$ cat src/rtl/bcd_display_scanner.sv
// bcd_display_scanner: time-multiplexes packed BCD digits onto one seven-segment decoder with tear-free frame loads
module bcd_display_scanner #(
  parameter int DIGITS   = 4,
  parameter int SCAN_DIV = 1000,
  parameter int GUARD    = 2,
  localparam int IW = DIGITS > 1 ? $clog2(DIGITS) : 1,
  localparam int PW = SCAN_DIV > 1 ? $clog2(SCAN_DIV) : 1
) (
  input  logic                  clk,
  input  logic                  rst,
  input  logic                  load,
  input  logic [4*DIGITS-1:0]   bcd_in,
  input  logic                  lz_en,
  input  logic                  blank_all,
  output logic                  D,
  output logic                  C,
  output logic                  B,
  output logic                  A,
  output logic                  BI,
  output logic [DIGITS-1:0]     dig_en,
  output logic [IW-1:0]         digit_idx,
  output logic                  load_ack,
  output logic                  frame_start
);
  logic [PW-1:0] ps;
  logic [IW-1:0] idx;
  logic [4*DIGITS-1:0] shadow, pending;
  logic pend_v, active, blank_q, lz_q, upper_nz, tick, wrap;
  assign tick = ps == PW'(SCAN_DIV - 1);
  assign wrap = tick && (!active || idx == IW'(DIGITS - 1));
  // blank_all/lz_en are registered so no input reaches an output combinationally
  always_ff @(posedge clk or posedge rst) begin
    if (rst) begin
      ps          <= '0;
      idx         <= '0;
      shadow      <= '0;
      pending     <= '0;
      pend_v      <= 1'b0;
      active      <= 1'b0;
      blank_q     <= 1'b0;
      lz_q        <= 1'b0;
      load_ack    <= 1'b0;
      frame_start <= 1'b0;
    end else begin
      ps          <= tick ? '0 : ps + 1'b1;
      blank_q     <= blank_all;
      lz_q        <= lz_en;
      frame_start <= wrap;
      load_ack    <= wrap && (load || pend_v);
      if (tick) begin
        active <= 1'b1;
        idx    <= wrap ? '0 : idx + 1'b1;
      end
      if (load) pending <= bcd_in;
      if (wrap) begin
        pend_v <= 1'b0;
        if (load) shadow <= bcd_in;
        else if (pend_v) shadow <= pending;
      end else if (load) pend_v <= 1'b1;
    end
  end
  always_comb begin
    upper_nz = 1'b0;
    for (int i = 0; i < DIGITS; i++)
      if (IW'(i) >= idx && shadow[4*i +: 4] != 4'd0) upper_nz = 1'b1;
  end
  assign {D, C, B, A} = shadow[{idx, 2'b00} +: 4];
  assign dig_en      = (active && !blank_q && int'(ps) < SCAN_DIV - GUARD) ? DIGITS'(1) << idx : '0;
  assign BI          = active && !blank_q && !(lz_q && idx != '0 && !upper_nz);
  assign digit_idx   = idx;
endmodule
$ cat config.mk
export PLATFORM = ihp-sg13g2
export DESIGN_NAME = bcd_display_scanner
export DESIGN_NICKNAME = d
export VERILOG_FILES = /design/src/rtl/bcd_display_scanner.sv
export SDC_FILE = /design/constraint.sdc
export NUM_CORES = 1
export LEC_CHECK = 0
export BUFFER_PORTS_ARGS = -buffer_cell sg13g2_buf_2
export CORE_MARGIN = 24
export CORE_UTILIZATION = 55
export CTS_CLUSTER_DIAMETER = 30
export CTS_CLUSTER_SIZE = 8
export DETAILED_ROUTE_END_ITERATION = 6
export PLACE_DENSITY = 0.8
export SLEW_MARGIN = 40
export SYNTH_ARGS = -nofsm -noshare
export SYNTH_HDL_FRONTEND = slang
export SYNTH_SLANG_ARGS = --single-unit
$ cat constraint.sdc
create_clock -name clk -period 1.32 [get_ports clk]
set_input_delay 0.066 -clock clk [delete_from_list [all_inputs] [get_ports clk]]
set_output_delay 0.066 -clock clk [all_outputs]
set_load 0.005 [all_outputs]
==> flow_metrics.env, run 1 <==
export IMPL_seq_area_sq_um=2460
export IMPL_dpl_hpwl_um=5170
export IMPL_synth_largest_area_cell="dfrbpq_1"
export IMPL_final_nets=252
export IMPL_cp_start_kind="register"
export IMPL_status="finished, final reports clean"
export IMPL_wl_um=6750
export IMPL_finalSetupViolCount=0
export IMPL_hold_viol=0
export IMPL_num_fill_cells=303
export IMPL_clkLatencyLatePin_ps=230
export IMPL_drive_gt1_share_pct=21.3
export IMPL_required_ps=1430
export IMPL_grt_pass1_wl_um=10400
export IMPL_worst_slew_pin_slew_ps=237
export IMPL_ys_seq_area_share_pct=62.0
export IMPL_leakage_uw=0.163
export IMPL_antenna_found_initial=0
export IMPL_relSlewSlack_pct=90.5
export IMPL_path_buf_inv=1
export IMPL_grt_start_max_net_pins=9
export IMPL_dp_cells=211
export IMPL_hold_start="bcd_in[10]"
export IMPL_drt_pre_antenna_iters=4
export IMPL_power_switching_uw=377
export IMPL_fin_skew_ps=4.26
export IMPL_grt_pass1_vias=1565
export IMPL_endpoint_kind="register"
export IMPL_hold_slack_ps=35.2
export IMPL_crit_family="simple AND/OR/NAND/NOR gates"
export IMPL_cts_sinks=50
export IMPL_hp_class="in2reg"
export IMPL_yosys_warnings=1
export IMPL_die_x_um=133
export IMPL_pwr_share_comb_pct=3.7
export IMPL_timing_final_crit_share_pct=92.1
export IMPL_crit_chain="and3_1, and4_1, nand3b_1, buf_2, mux2_1"
export IMPL_rr_startpoint="ps[1]"
export IMPL_seqPwrFrac_pct=75.2
export IMPL_route_metal3_wl_um=2910
export IMPL_arrival_ps=1330
export IMPL_fin_cells=235
export IMPL_slowest_delay_ps=230
export IMPL_synth_distinct_cells=27
export IMPL_io_pins=34
export IMPL_synth_compound_area_share_pct=2.48
export IMPL_power_uw=2760
export IMPL_drtAntennaViolNets=0
export IMPL_fin_crit_ps=1220
export IMPL_cts_tree="built"
export IMPL_via_per_inst=6.39
export IMPL_synthSimpleGateAreaFrac_pct=11.1
export IMPL_ys_top_cells_by_area="dfrbpq_1 62%, mux2_1 15%, mux4_1 3.9%"
export IMPL_power_frac_clock_pct=21.1
export IMPL_crit_start="ps[1]"
export IMPL_max_freq_mhz=822
export IMPL_drv_fanout=0
export IMPL_overflow=0
export IMPL_worstSetupPathType="reg2reg"
export IMPL_cts_buffer_depth=2
export IMPL_drc=0
export IMPL_row_count=21
export IMPL_synth_comb_area_leader="multiplexers"
export IMPL_worst_ir_drop_vdd_v=0.00765
export IMPL_dieArea_sq_um=17600
export IMPL_muxShareOfSynthArea_pct=18.5
export IMPL_clkSlewWorstSetupHoldPaths_ps=50
export IMPL_synth_xor_area_share_pct=2.20
export IMPL_drv_cap=0
export IMPL_ys_seq_elements=50
export IMPL_start_util_pct=58.9
export IMPL_core_area_sq_um=6710
export IMPL_power_density_nw_per_um2=606
export IMPL_cts_buffers_inserted=9
export IMPL_syn2layout_area_growth_pct=15.3
export IMPL_synth_main_ff_cell="dfrbpq_1"
export IMPL_synthCells=165
export IMPL_metal2_length_um=3690
export IMPL_drt_iter0_markers=91
export IMPL_nWellTaps=0
export IMPL_p_int_uw=2390
export IMPL_netlist_area_sq_um=3950
export IMPL_final_util_pct=68.0
export IMPL_syn_mean_instance_area_sq_um=24.0
export IMPL_synth_top_area_share_pct=62.0
export IMPL_p_sw_share_pct=13.6
export IMPL_cts_root_buf="buf_4"
export IMPL_multi_input_area_sq_um=1360
export IMPL_globalplace_congestion=0.490
export IMPL_grt_usage_pct=5.38
export IMPL_critPathSlowestCell="dfrbpq_1"
export IMPL_cp_max_fo=8
export IMPL_slew_viol_final=0
export IMPL_wl_per_cell_um=28.7
export IMPL_htreeDepth=3
export IMPL_syn_num_nets=186
export IMPL_diodes=0
export IMPL_vias=1502
export IMPL_die_h_um=133
export IMPL_io_buffers=33
export IMPL_metal4_length_um=149
-- layout make-up --
class | instances | area share [%]
Multi-Input combinational cell | 100 | 29.8
Sequential cell | 50 | 53.9
Clock buffer | 9 | 2.87
Timing Repair Buffer | 63 | 11.9
Clock inverter | 6 | 0.717
Inverter | 7 | 0.836
-- repair_timing --
item                                    in CTS  in global routing
endpoints found under the hold margin        2                  0
setup buffers                                0                  7
hold buffers                                 2                  0
resized for setup                            0                  5
endpoints found under the setup margin       0                  4
-- synth_stat cells (2+ instances only) --
master,number
dfrbpq_1,50
mux2_1,32
nand2_1,12
nor2_1,11
inv_1,7
nor3_1,6
o21ai_1,5
xnor2_1,5
buf_1,4
mux4_1,4
nand4_1,4
a21oi_1,3
and4_1,3
nand3b_1,3
nor2b_1,3
buf_2,2
-- logic make-up (layout without fill, tap and decap cells) --
logic type	after synthesis	count (layout)
AO/OA/AOI/OAI	10	10
XOR/XNOR	6	6
buffers and inverters	15	85
flip-flops	50	50
multiplexers	36	36
AND/OR/NAND/NOR	48	48
-- metal layers --
metal | global-route usage [%] | share of wire [%]
Metal5 | 0 | 0
Metal4 | 0 | 2.2
Metal2 | 13.7 | 55
Metal3 | 8.40 | 43
-- flip-flops by register name, summed over array words and instances, names as in the netlist --
| signal | flops |
|---|---|
| digit_idx | 2 |
| shadow | 16 |
| active | 1 |
| pend_v | 1 |
| ps | 10 |
| frame_start | 1 |
| load_ack | 1 |
| lz_q | 1 |
| blank_q | 1 |
| pending | 16 |
-- path summary, 6_finish.rpt --
kind	to	slack [ps]	cells after the start
worst max-delay path	shadow[2]	100	5
worst min-delay path	pending[10]	40	2
worst max register to register	shadow[2]	100	5
worst min register to register	ps[0]	310	1
max in group asynchronous	pending[13]	820	4
min in group asynchronous	shadow[6]	230	3
-- cell usage in the layout (no fill, tap or decap), types with 5 or more instances in the layout --
cell / Yosys / routed
buf_4: 1 / 9
mux2_1: 32 / 32
nor3_1: 6 / 6
dfrbpq_1: 50 / 46
xnor2_1: 5 / 5
buf_2: 2 / 37
inv_1: 7 / 13
buf_1: 4 / 24
o21ai_1: 5 / 5
nor2_1: 11 / 11
nand2_1: 12 / 12
-- power by group through the flow --
stage | sequential, uW | combinational, uW | clock [uW]
detailed placement | 2100 | 97.3 | 0
global route | 2080 | 112 | 659
global placement | 2100 | 94.2 | 0
CTS | 2080 | 102 | 597
finish | 2080 | 101 | 584
floorplan | 2100 | 55.8 | 0
-- metrics by stage --
step           TNS [ps]  instance area, sq um  setup WS, ps
2_1_floorplan         0                  3950           148
3_3_place_gp          0                  4300           173
5_1_grt           -30.4                  4560         -10.1
4_1_cts               0                  4500          24.1
3_5_place_dp          0                  4300           131
6_report              0                  4560           104
No activity file was read; power rests on OpenSTA's default activity.
==> run 2, diff against run 1 <==
--- a/config.mk
+++ b/config.mk
@@ -6,12 +6,14 @@
 export NUM_CORES = 1
 export LEC_CHECK = 0
 export BUFFER_PORTS_ARGS = -buffer_cell sg13g2_buf_2
+export CORE_ASPECT_RATIO = 0.7
 export CORE_MARGIN = 24
 export CORE_UTILIZATION = 55
 export CTS_CLUSTER_DIAMETER = 30
 export CTS_CLUSTER_SIZE = 8
 export DETAILED_ROUTE_END_ITERATION = 6
 export PLACE_DENSITY = 0.8
+export SETUP_SLACK_MARGIN = 0.2
 export SLEW_MARGIN = 40
 export SYNTH_ARGS = -nofsm -noshare
 export SYNTH_HDL_FRONTEND = slang
==> run 2 against run 1 <==
- sequential share of layout area shrank 1.5 points
- fmax grew 4.2%
- cell count is the same
- utilization grew 0.18 points
- first-iteration DRC count grew 47%
- clock power grew 3.4%
- via count grew 4.9%
- sequential cell count is the same
- combinational power is essentially flat
- non-clock buffer count shrank 1
- worst setup slack gained 49 ps
- largest cell class unchanged
==> flow_metrics.env, run 2 (synthesis results as in run 1) <==
export IMPL_status="finished, final reports clean"
export IMPL_grt_pass1_vias=1617
export IMPL_worst_ir_drop_vdd_v=0.00467
export IMPL_cp_max_fo=4
export IMPL_fin_skew_ps=5.89
export IMPL_timing_final_crit_share_pct=88.4
export IMPL_io_pins=34
export IMPL_vias=1575
export IMPL_seq_area_sq_um=2460
export IMPL_fin_crit_ps=1170
export IMPL_p_int_uw=2390
export IMPL_drc=0
export IMPL_final_common_cell="dfrbpq_1"
export IMPL_nWellTaps=0
export IMPL_p_sw_share_pct=14.0
export IMPL_required_ps=1250
export IMPL_grt_start_max_net_pins=9
export IMPL_io_buffers=33
export IMPL_core_area_sq_um=6890
export IMPL_endpoint_kind="primary output"
export IMPL_num_fill_cells=301
export IMPL_pwr_share_comb_pct=3.6
export IMPL_overflow=0
export IMPL_hold_start="bcd_in[9]"
export IMPL_worstSetupPathType="reg2out"
export IMPL_leakage_uw=0.170
export IMPL_grt_pass1_wl_um=11100
export IMPL_grt_usage_pct=5.75
export IMPL_diodes=0
export IMPL_die_x_um=149
export IMPL_cts_root_buf="buf_4"
export IMPL_power_uw=2780
export IMPL_globalplace_congestion=0.466
export IMPL_clkSlewWorstSetupHoldPaths_ps=50
export IMPL_drive_gt1_share_pct=29.4
export IMPL_post_dp_cell_area_sq_um=4300
export IMPL_cts_sinks=50
export IMPL_row_count=18
export IMPL_dieArea_sq_um=17800
export IMPL_drtAntennaViolNets=0
export IMPL_hp_class="in2reg"
export IMPL_antenna_found_initial=0
export IMPL_most_common_layout_cells="43 x dfrbpq_1, 40 x buf_2, 32 x mux2_1, 15 x buf_1"
export IMPL_worst_slew_pin_slew_ps=227
export IMPL_cts_buffer_depth=2
export IMPL_final_nets=251
export IMPL_power_frac_clock_pct=21.7
export IMPL_drv_cap=0
export IMPL_top_regs="pending (16), shadow (16), ps (10)"
export IMPL_wl_per_cell_um=31.6
export IMPL_route_metal3_wl_um=3060
export IMPL_multi_input_area_sq_um=1390
export IMPL_drv_fanout=0
export IMPL_tns_ps=0
export IMPL_arrival_ps=1100
export IMPL_crit_start="ps[7]"
export IMPL_hold_viol=0
export IMPL_cts_tree="built"
export IMPL_die_h_um=119
export IMPL_power_density_nw_per_um2=593
export IMPL_relSlewSlack_pct=90.9
export IMPL_metal2_length_um=4070
export IMPL_start_util_pct=57.3
export IMPL_postLayoutCellArea_sq_um=4700
export IMPL_htreeDepth=3
export IMPL_power_switching_uw=389
export IMPL_drt_pre_antenna_iters=4
export IMPL_metal4_length_um=291
export IMPL_clkLatencyLatePin_ps=240
export IMPL_via_per_inst=6.70
export IMPL_final_util_pct=68.1
export IMPL_seqPwrFrac_pct=74.7
export IMPL_max_freq_mhz=857
export IMPL_wl_um=7420
export IMPL_dpl_hpwl_um=5470
export IMPL_finalSetupViolCount=0
export IMPL_cts_buffers_inserted=9
export IMPL_highest_layer="Metal4"
export IMPL_drt_iter0_markers=134
export IMPL_syn2layout_area_growth_pct=18.8
export IMPL_cp_start_kind="register"
export IMPL_rsz0062_at_grt="true"
export IMPL_slew_viol_final=0
export IMPL_rr_startpoint="ps[2]"
run 2: cell type report:
cell class              count  area share (%)
flip-flops and latches     50            52.4
multi-input cells         100            29.6
repair buffers             62            13.5
clock buffers              10            2.94
inverters                   7           0.850
clock inverters             6           0.696
run 2: timing repair:
| item | 4_1_cts | 5_1_grt |
|---|---|---|
| endpoints found under the hold margin | 2 | 0 |
| pin swaps | 4 | 3 |
| setup endpoints to repair | 21 | 23 |
| gates resized for setup | 11 | 13 |
| setup buffers | 7 | 1 |
| hold buffers | 2 | 0 |
run 2: final timing paths:
| kind | slack (ps) | end | cells past startpoint |
|---|---|---|---|
| min reg2reg | 280 | ps[0] | 1 |
| max in group asynchronous | 820 | shadow[6] | 4 |
| min | 30 | pending[9] | 2 |
| max | 150 | dig_en[1] | 6 |
| min in group asynchronous | 60 | pend_v | 2 |
| max reg2reg | 170 | shadow[9] | 6 |
run 2: stage by stage:
step | setup WS [ps] | hold WS [ps] | instances
6_report | 153 | 34.7 | 235
5_1_grt | 98.6 | 17.4 | 235
4_1_cts | 203 | 33.5 | 234
3_3_place_gp | 195 | 157 | 209
3_5_place_dp | 92.6 | 157 | 209
2_1_floorplan | 173 | 98.2 | 165
run 2: layer usage:
| metal | track usage (%) | vias to the layer above |
|---|---|---|
| Metal3 | 8.36 | 52 |
| Metal5 | 0 | - |
| Metal4 | 0.130 | 0 |
| Metal1 | - | 760 |
| Metal2 | 15.3 | 763 |
run 2: power by group through the flow:
| stage | Clock [uW] | Combinational (uW) | Sequential (uW) |
|---|---|---|---|
| 2_1_floorplan | 0 | 56.0 | 2100 |
| 3_3_place_gp | 0 | 92.9 | 2100 |
| 3_5_place_dp | 0 | 97.6 | 2100 |
| 4_1_cts | 610 | 103 | 2080 |
| 5_1_grt | 673 | 112 | 2080 |
| 6_report | 604 | 101 | 2080 |
run 2: worst max-delay path: stages, from the launching register on:
cell	delay, ps
dfrbpq_2	190
and4_2	210
nand2_1	80
o21ai_1	130
buf_2	130
nor2_1	50
buf_2	80
==> run 3, diff against run 2 <==
--- a/config.mk
+++ b/config.mk
@@ -7,7 +7,7 @@
 export LEC_CHECK = 0
 export BUFFER_PORTS_ARGS = -buffer_cell sg13g2_buf_2
 export CORE_ASPECT_RATIO = 0.7
-export CORE_MARGIN = 24
+export CORE_MARGIN = 25
 export CORE_UTILIZATION = 55
 export CTS_CLUSTER_DIAMETER = 30
 export CTS_CLUSTER_SIZE = 8
==> constraint.sdc (replaced) <==
create_clock -name clk -period 1.27 [get_ports clk]
set_input_delay 0.0635 -clock clk [delete_from_list [all_inputs] [get_ports clk]]
set_output_delay 0.0635 -clock clk [all_outputs]
set_load 0.005 [all_outputs]
==> run 3 against run 2 <==
- critical path depth up 1
- global-route usage up 0.12 points
- hold slack about the same
- sequential share of layout area down 1.2 points
- sequential cell count unchanged
- die area up 3.0%
- critical endpoint is now dig_en[0]
- largest power group unchanged
==> flow_metrics.env, run 3 (synthesis results as in run 1) <==
export IMPL_die_h_um=121
export IMPL_drv_fanout=0
export IMPL_fin_cells=243
export IMPL_most_common_layout_cells="37 x buf_2, 36 x dfrbpq_1, 32 x mux2_1, 23 x buf_1, 14 x dfrbpq_2"
export IMPL_leakage_uw=0.170
export IMPL_hold_viol=0
export IMPL_vias=1654
export IMPL_pwr_share_comb_pct=3.7
export IMPL_dpl_hpwl_um=5390
export IMPL_power_density_nw_per_um2=601
export IMPL_final_common_cell="buf_2"
export IMPL_cp_max_fo=4
export IMPL_core_area_sq_um=6860
export IMPL_power_switching_uw=413
export IMPL_start_util_pct=57.6
export IMPL_fin_crit_ps=1260
export IMPL_diodes=0
export IMPL_seqPwrFrac_pct=74.4
export IMPL_worst_slew_pin_slew_ps=242
export IMPL_power_frac_clock_pct=21.9
export IMPL_drtAntennaViolNets=0
export IMPL_row_count=18
export IMPL_final_nets=259
export IMPL_worstSetupPathType="reg2out"
export IMPL_clkSlewWorstSetupHoldPaths_ps=50
export IMPL_drt_iter0_markers=178
export IMPL_cts_root_buf="buf_4"
export IMPL_worst_ir_drop_vdd_v=0.00651
export IMPL_wl_um=8160
export IMPL_drt_pre_antenna_iters=4
export IMPL_finalSetupViolCount=0
export IMPL_grt_pass1_wl_um=11600
export IMPL_cp_start_kind="register"
export IMPL_globalplace_congestion=0.487
export IMPL_io_pins=34
export IMPL_cts_buffers_inserted=9
export IMPL_max_freq_mhz=791
export IMPL_cts_buffer_depth=2
export IMPL_p_sw_share_pct=14.2
export IMPL_top_regs="pending (16), shadow (16), ps (10)"
export IMPL_hold_slack_ps=34.6
export IMPL_wl_per_cell_um=33.6
export IMPL_htreeDepth=3
export IMPL_grt_usage_pct=5.87
export IMPL_drc=0
export IMPL_p_int_uw=2490
export IMPL_status="finished, final reports clean"
export IMPL_endpoint_kind="primary output"
export IMPL_slew_viol_final=0
export IMPL_drive_gt1_share_pct=31.3
export IMPL_syn2layout_area_growth_pct=22.3
export IMPL_fin_skew_ps=9.05
export IMPL_via_per_inst=6.81
export IMPL_required_ps=1210
export IMPL_antenna_found_initial=0
export IMPL_die_x_um=151
export IMPL_drv_cap=0
export IMPL_dieArea_sq_um=18300
export IMPL_grt_start_max_net_pins=9
export IMPL_rsz0062_at_grt="true"
export IMPL_nWellTaps=0
export IMPL_overflow=0
export IMPL_timing_final_crit_share_pct=99.6
export IMPL_grt_pass1_vias=1663
export IMPL_cts_tree="built"
export IMPL_cts_sinks=50
export IMPL_clkLatencyLatePin_ps=240
export IMPL_dp_cells=210
export IMPL_hp_class="in2reg"
export IMPL_io_buffers=33
export IMPL_relSlewSlack_pct=90.3
export IMPL_arrival_ps=1200
-- run 3: cell types whose count changed in the layout (fill, tap and decap cells not counted), moves of 2 or more --
cell	change
dfrbpq_2	+7
dfrbpq_1	-7
buf_2	-3
buf_1	+8
buf_8	+5
buf_4	-2
-- run 3: power groups by stage --
stage / combinational (uW) / sequential [uW] / clock (uW)
2_1_floorplan: 58.2 / 2180 / 0
3_3_place_gp: 97.5 / 2180 / 0
3_5_place_dp: 102 / 2190 / 0
4_1_cts: 107 / 2160 / 647
5_1_grt: 117 / 2160 / 703
6_report: 107 / 2160 / 637
-- run 3: per-stage QoR --
stage | total power [uW] | area [sq um] | setup WS (ps) | setup TNS, ps | utilization [%]
finish | 2900 | 4830 | 5.28 | 0 | 70.4
floorplan | 2240 | 3960 | 123 | 0 | -
global route | 2980 | 4830 | -82.3 | -302 | 70.4
detailed placement | 2290 | 4320 | 134 | 0 | 63.0
CTS | 2910 | 4660 | 115 | 0 | 68.0
global placement | 2280 | 4320 | 172 | 0 | 63.0
-- run 3: worst max-delay path, cell delays in order, from the launching register on --
cell and delay, ps:
dfrbpq_2 200, and4_1 200, buf_2 100, nand2_2 50, o21ai_1 130, buf_2 140
nor3_1 50, buf_2 90
-- run 3: final cells by class --
type                       instances  area (sq um)
clock buffer                      10           138
clock inverter                     6          32.7
fill                             265          2030
inverter                           7          39.9
multi-input combinational        100          1390
sequential                        50          2470
timing repair buffer              70           753
-- run 3: timing repair --
action | CTS | global route
setup buffers | 6 | 9
endpoints found under the hold margin | 2 | 0
gates resized for setup | 22 | 13
endpoints found under the setup margin | 25 | 29
hold buffers | 2 | 0
gates cloned | 0 | 0
pin swaps | 7 | 10
-- run 3: worst paths after layout --
kind                            from         end  slack (ps)  cells past startpoint
min reg2reg                    ps[0]       ps[0]         280                      1
max in group asynchronous        rst        lz_q         750                      4
max                            ps[7]   dig_en[0]           5                      7
min                        bcd_in[9]  pending[9]          30                      2
min in group asynchronous        rst  pending[0]         110                      2
max reg2reg                    ps[7]    load_ack          70                      7
-- run 3: layer usage --
metal   global-route usage [%]  routed length, um  vias to the layer above
Metal5                       0                 11                        -
Metal4                   0.256                726                        4
Metal3                    8.87               3240                       99
Metal2                    15.3               4180                      772
Metal1                       -                  -                      779
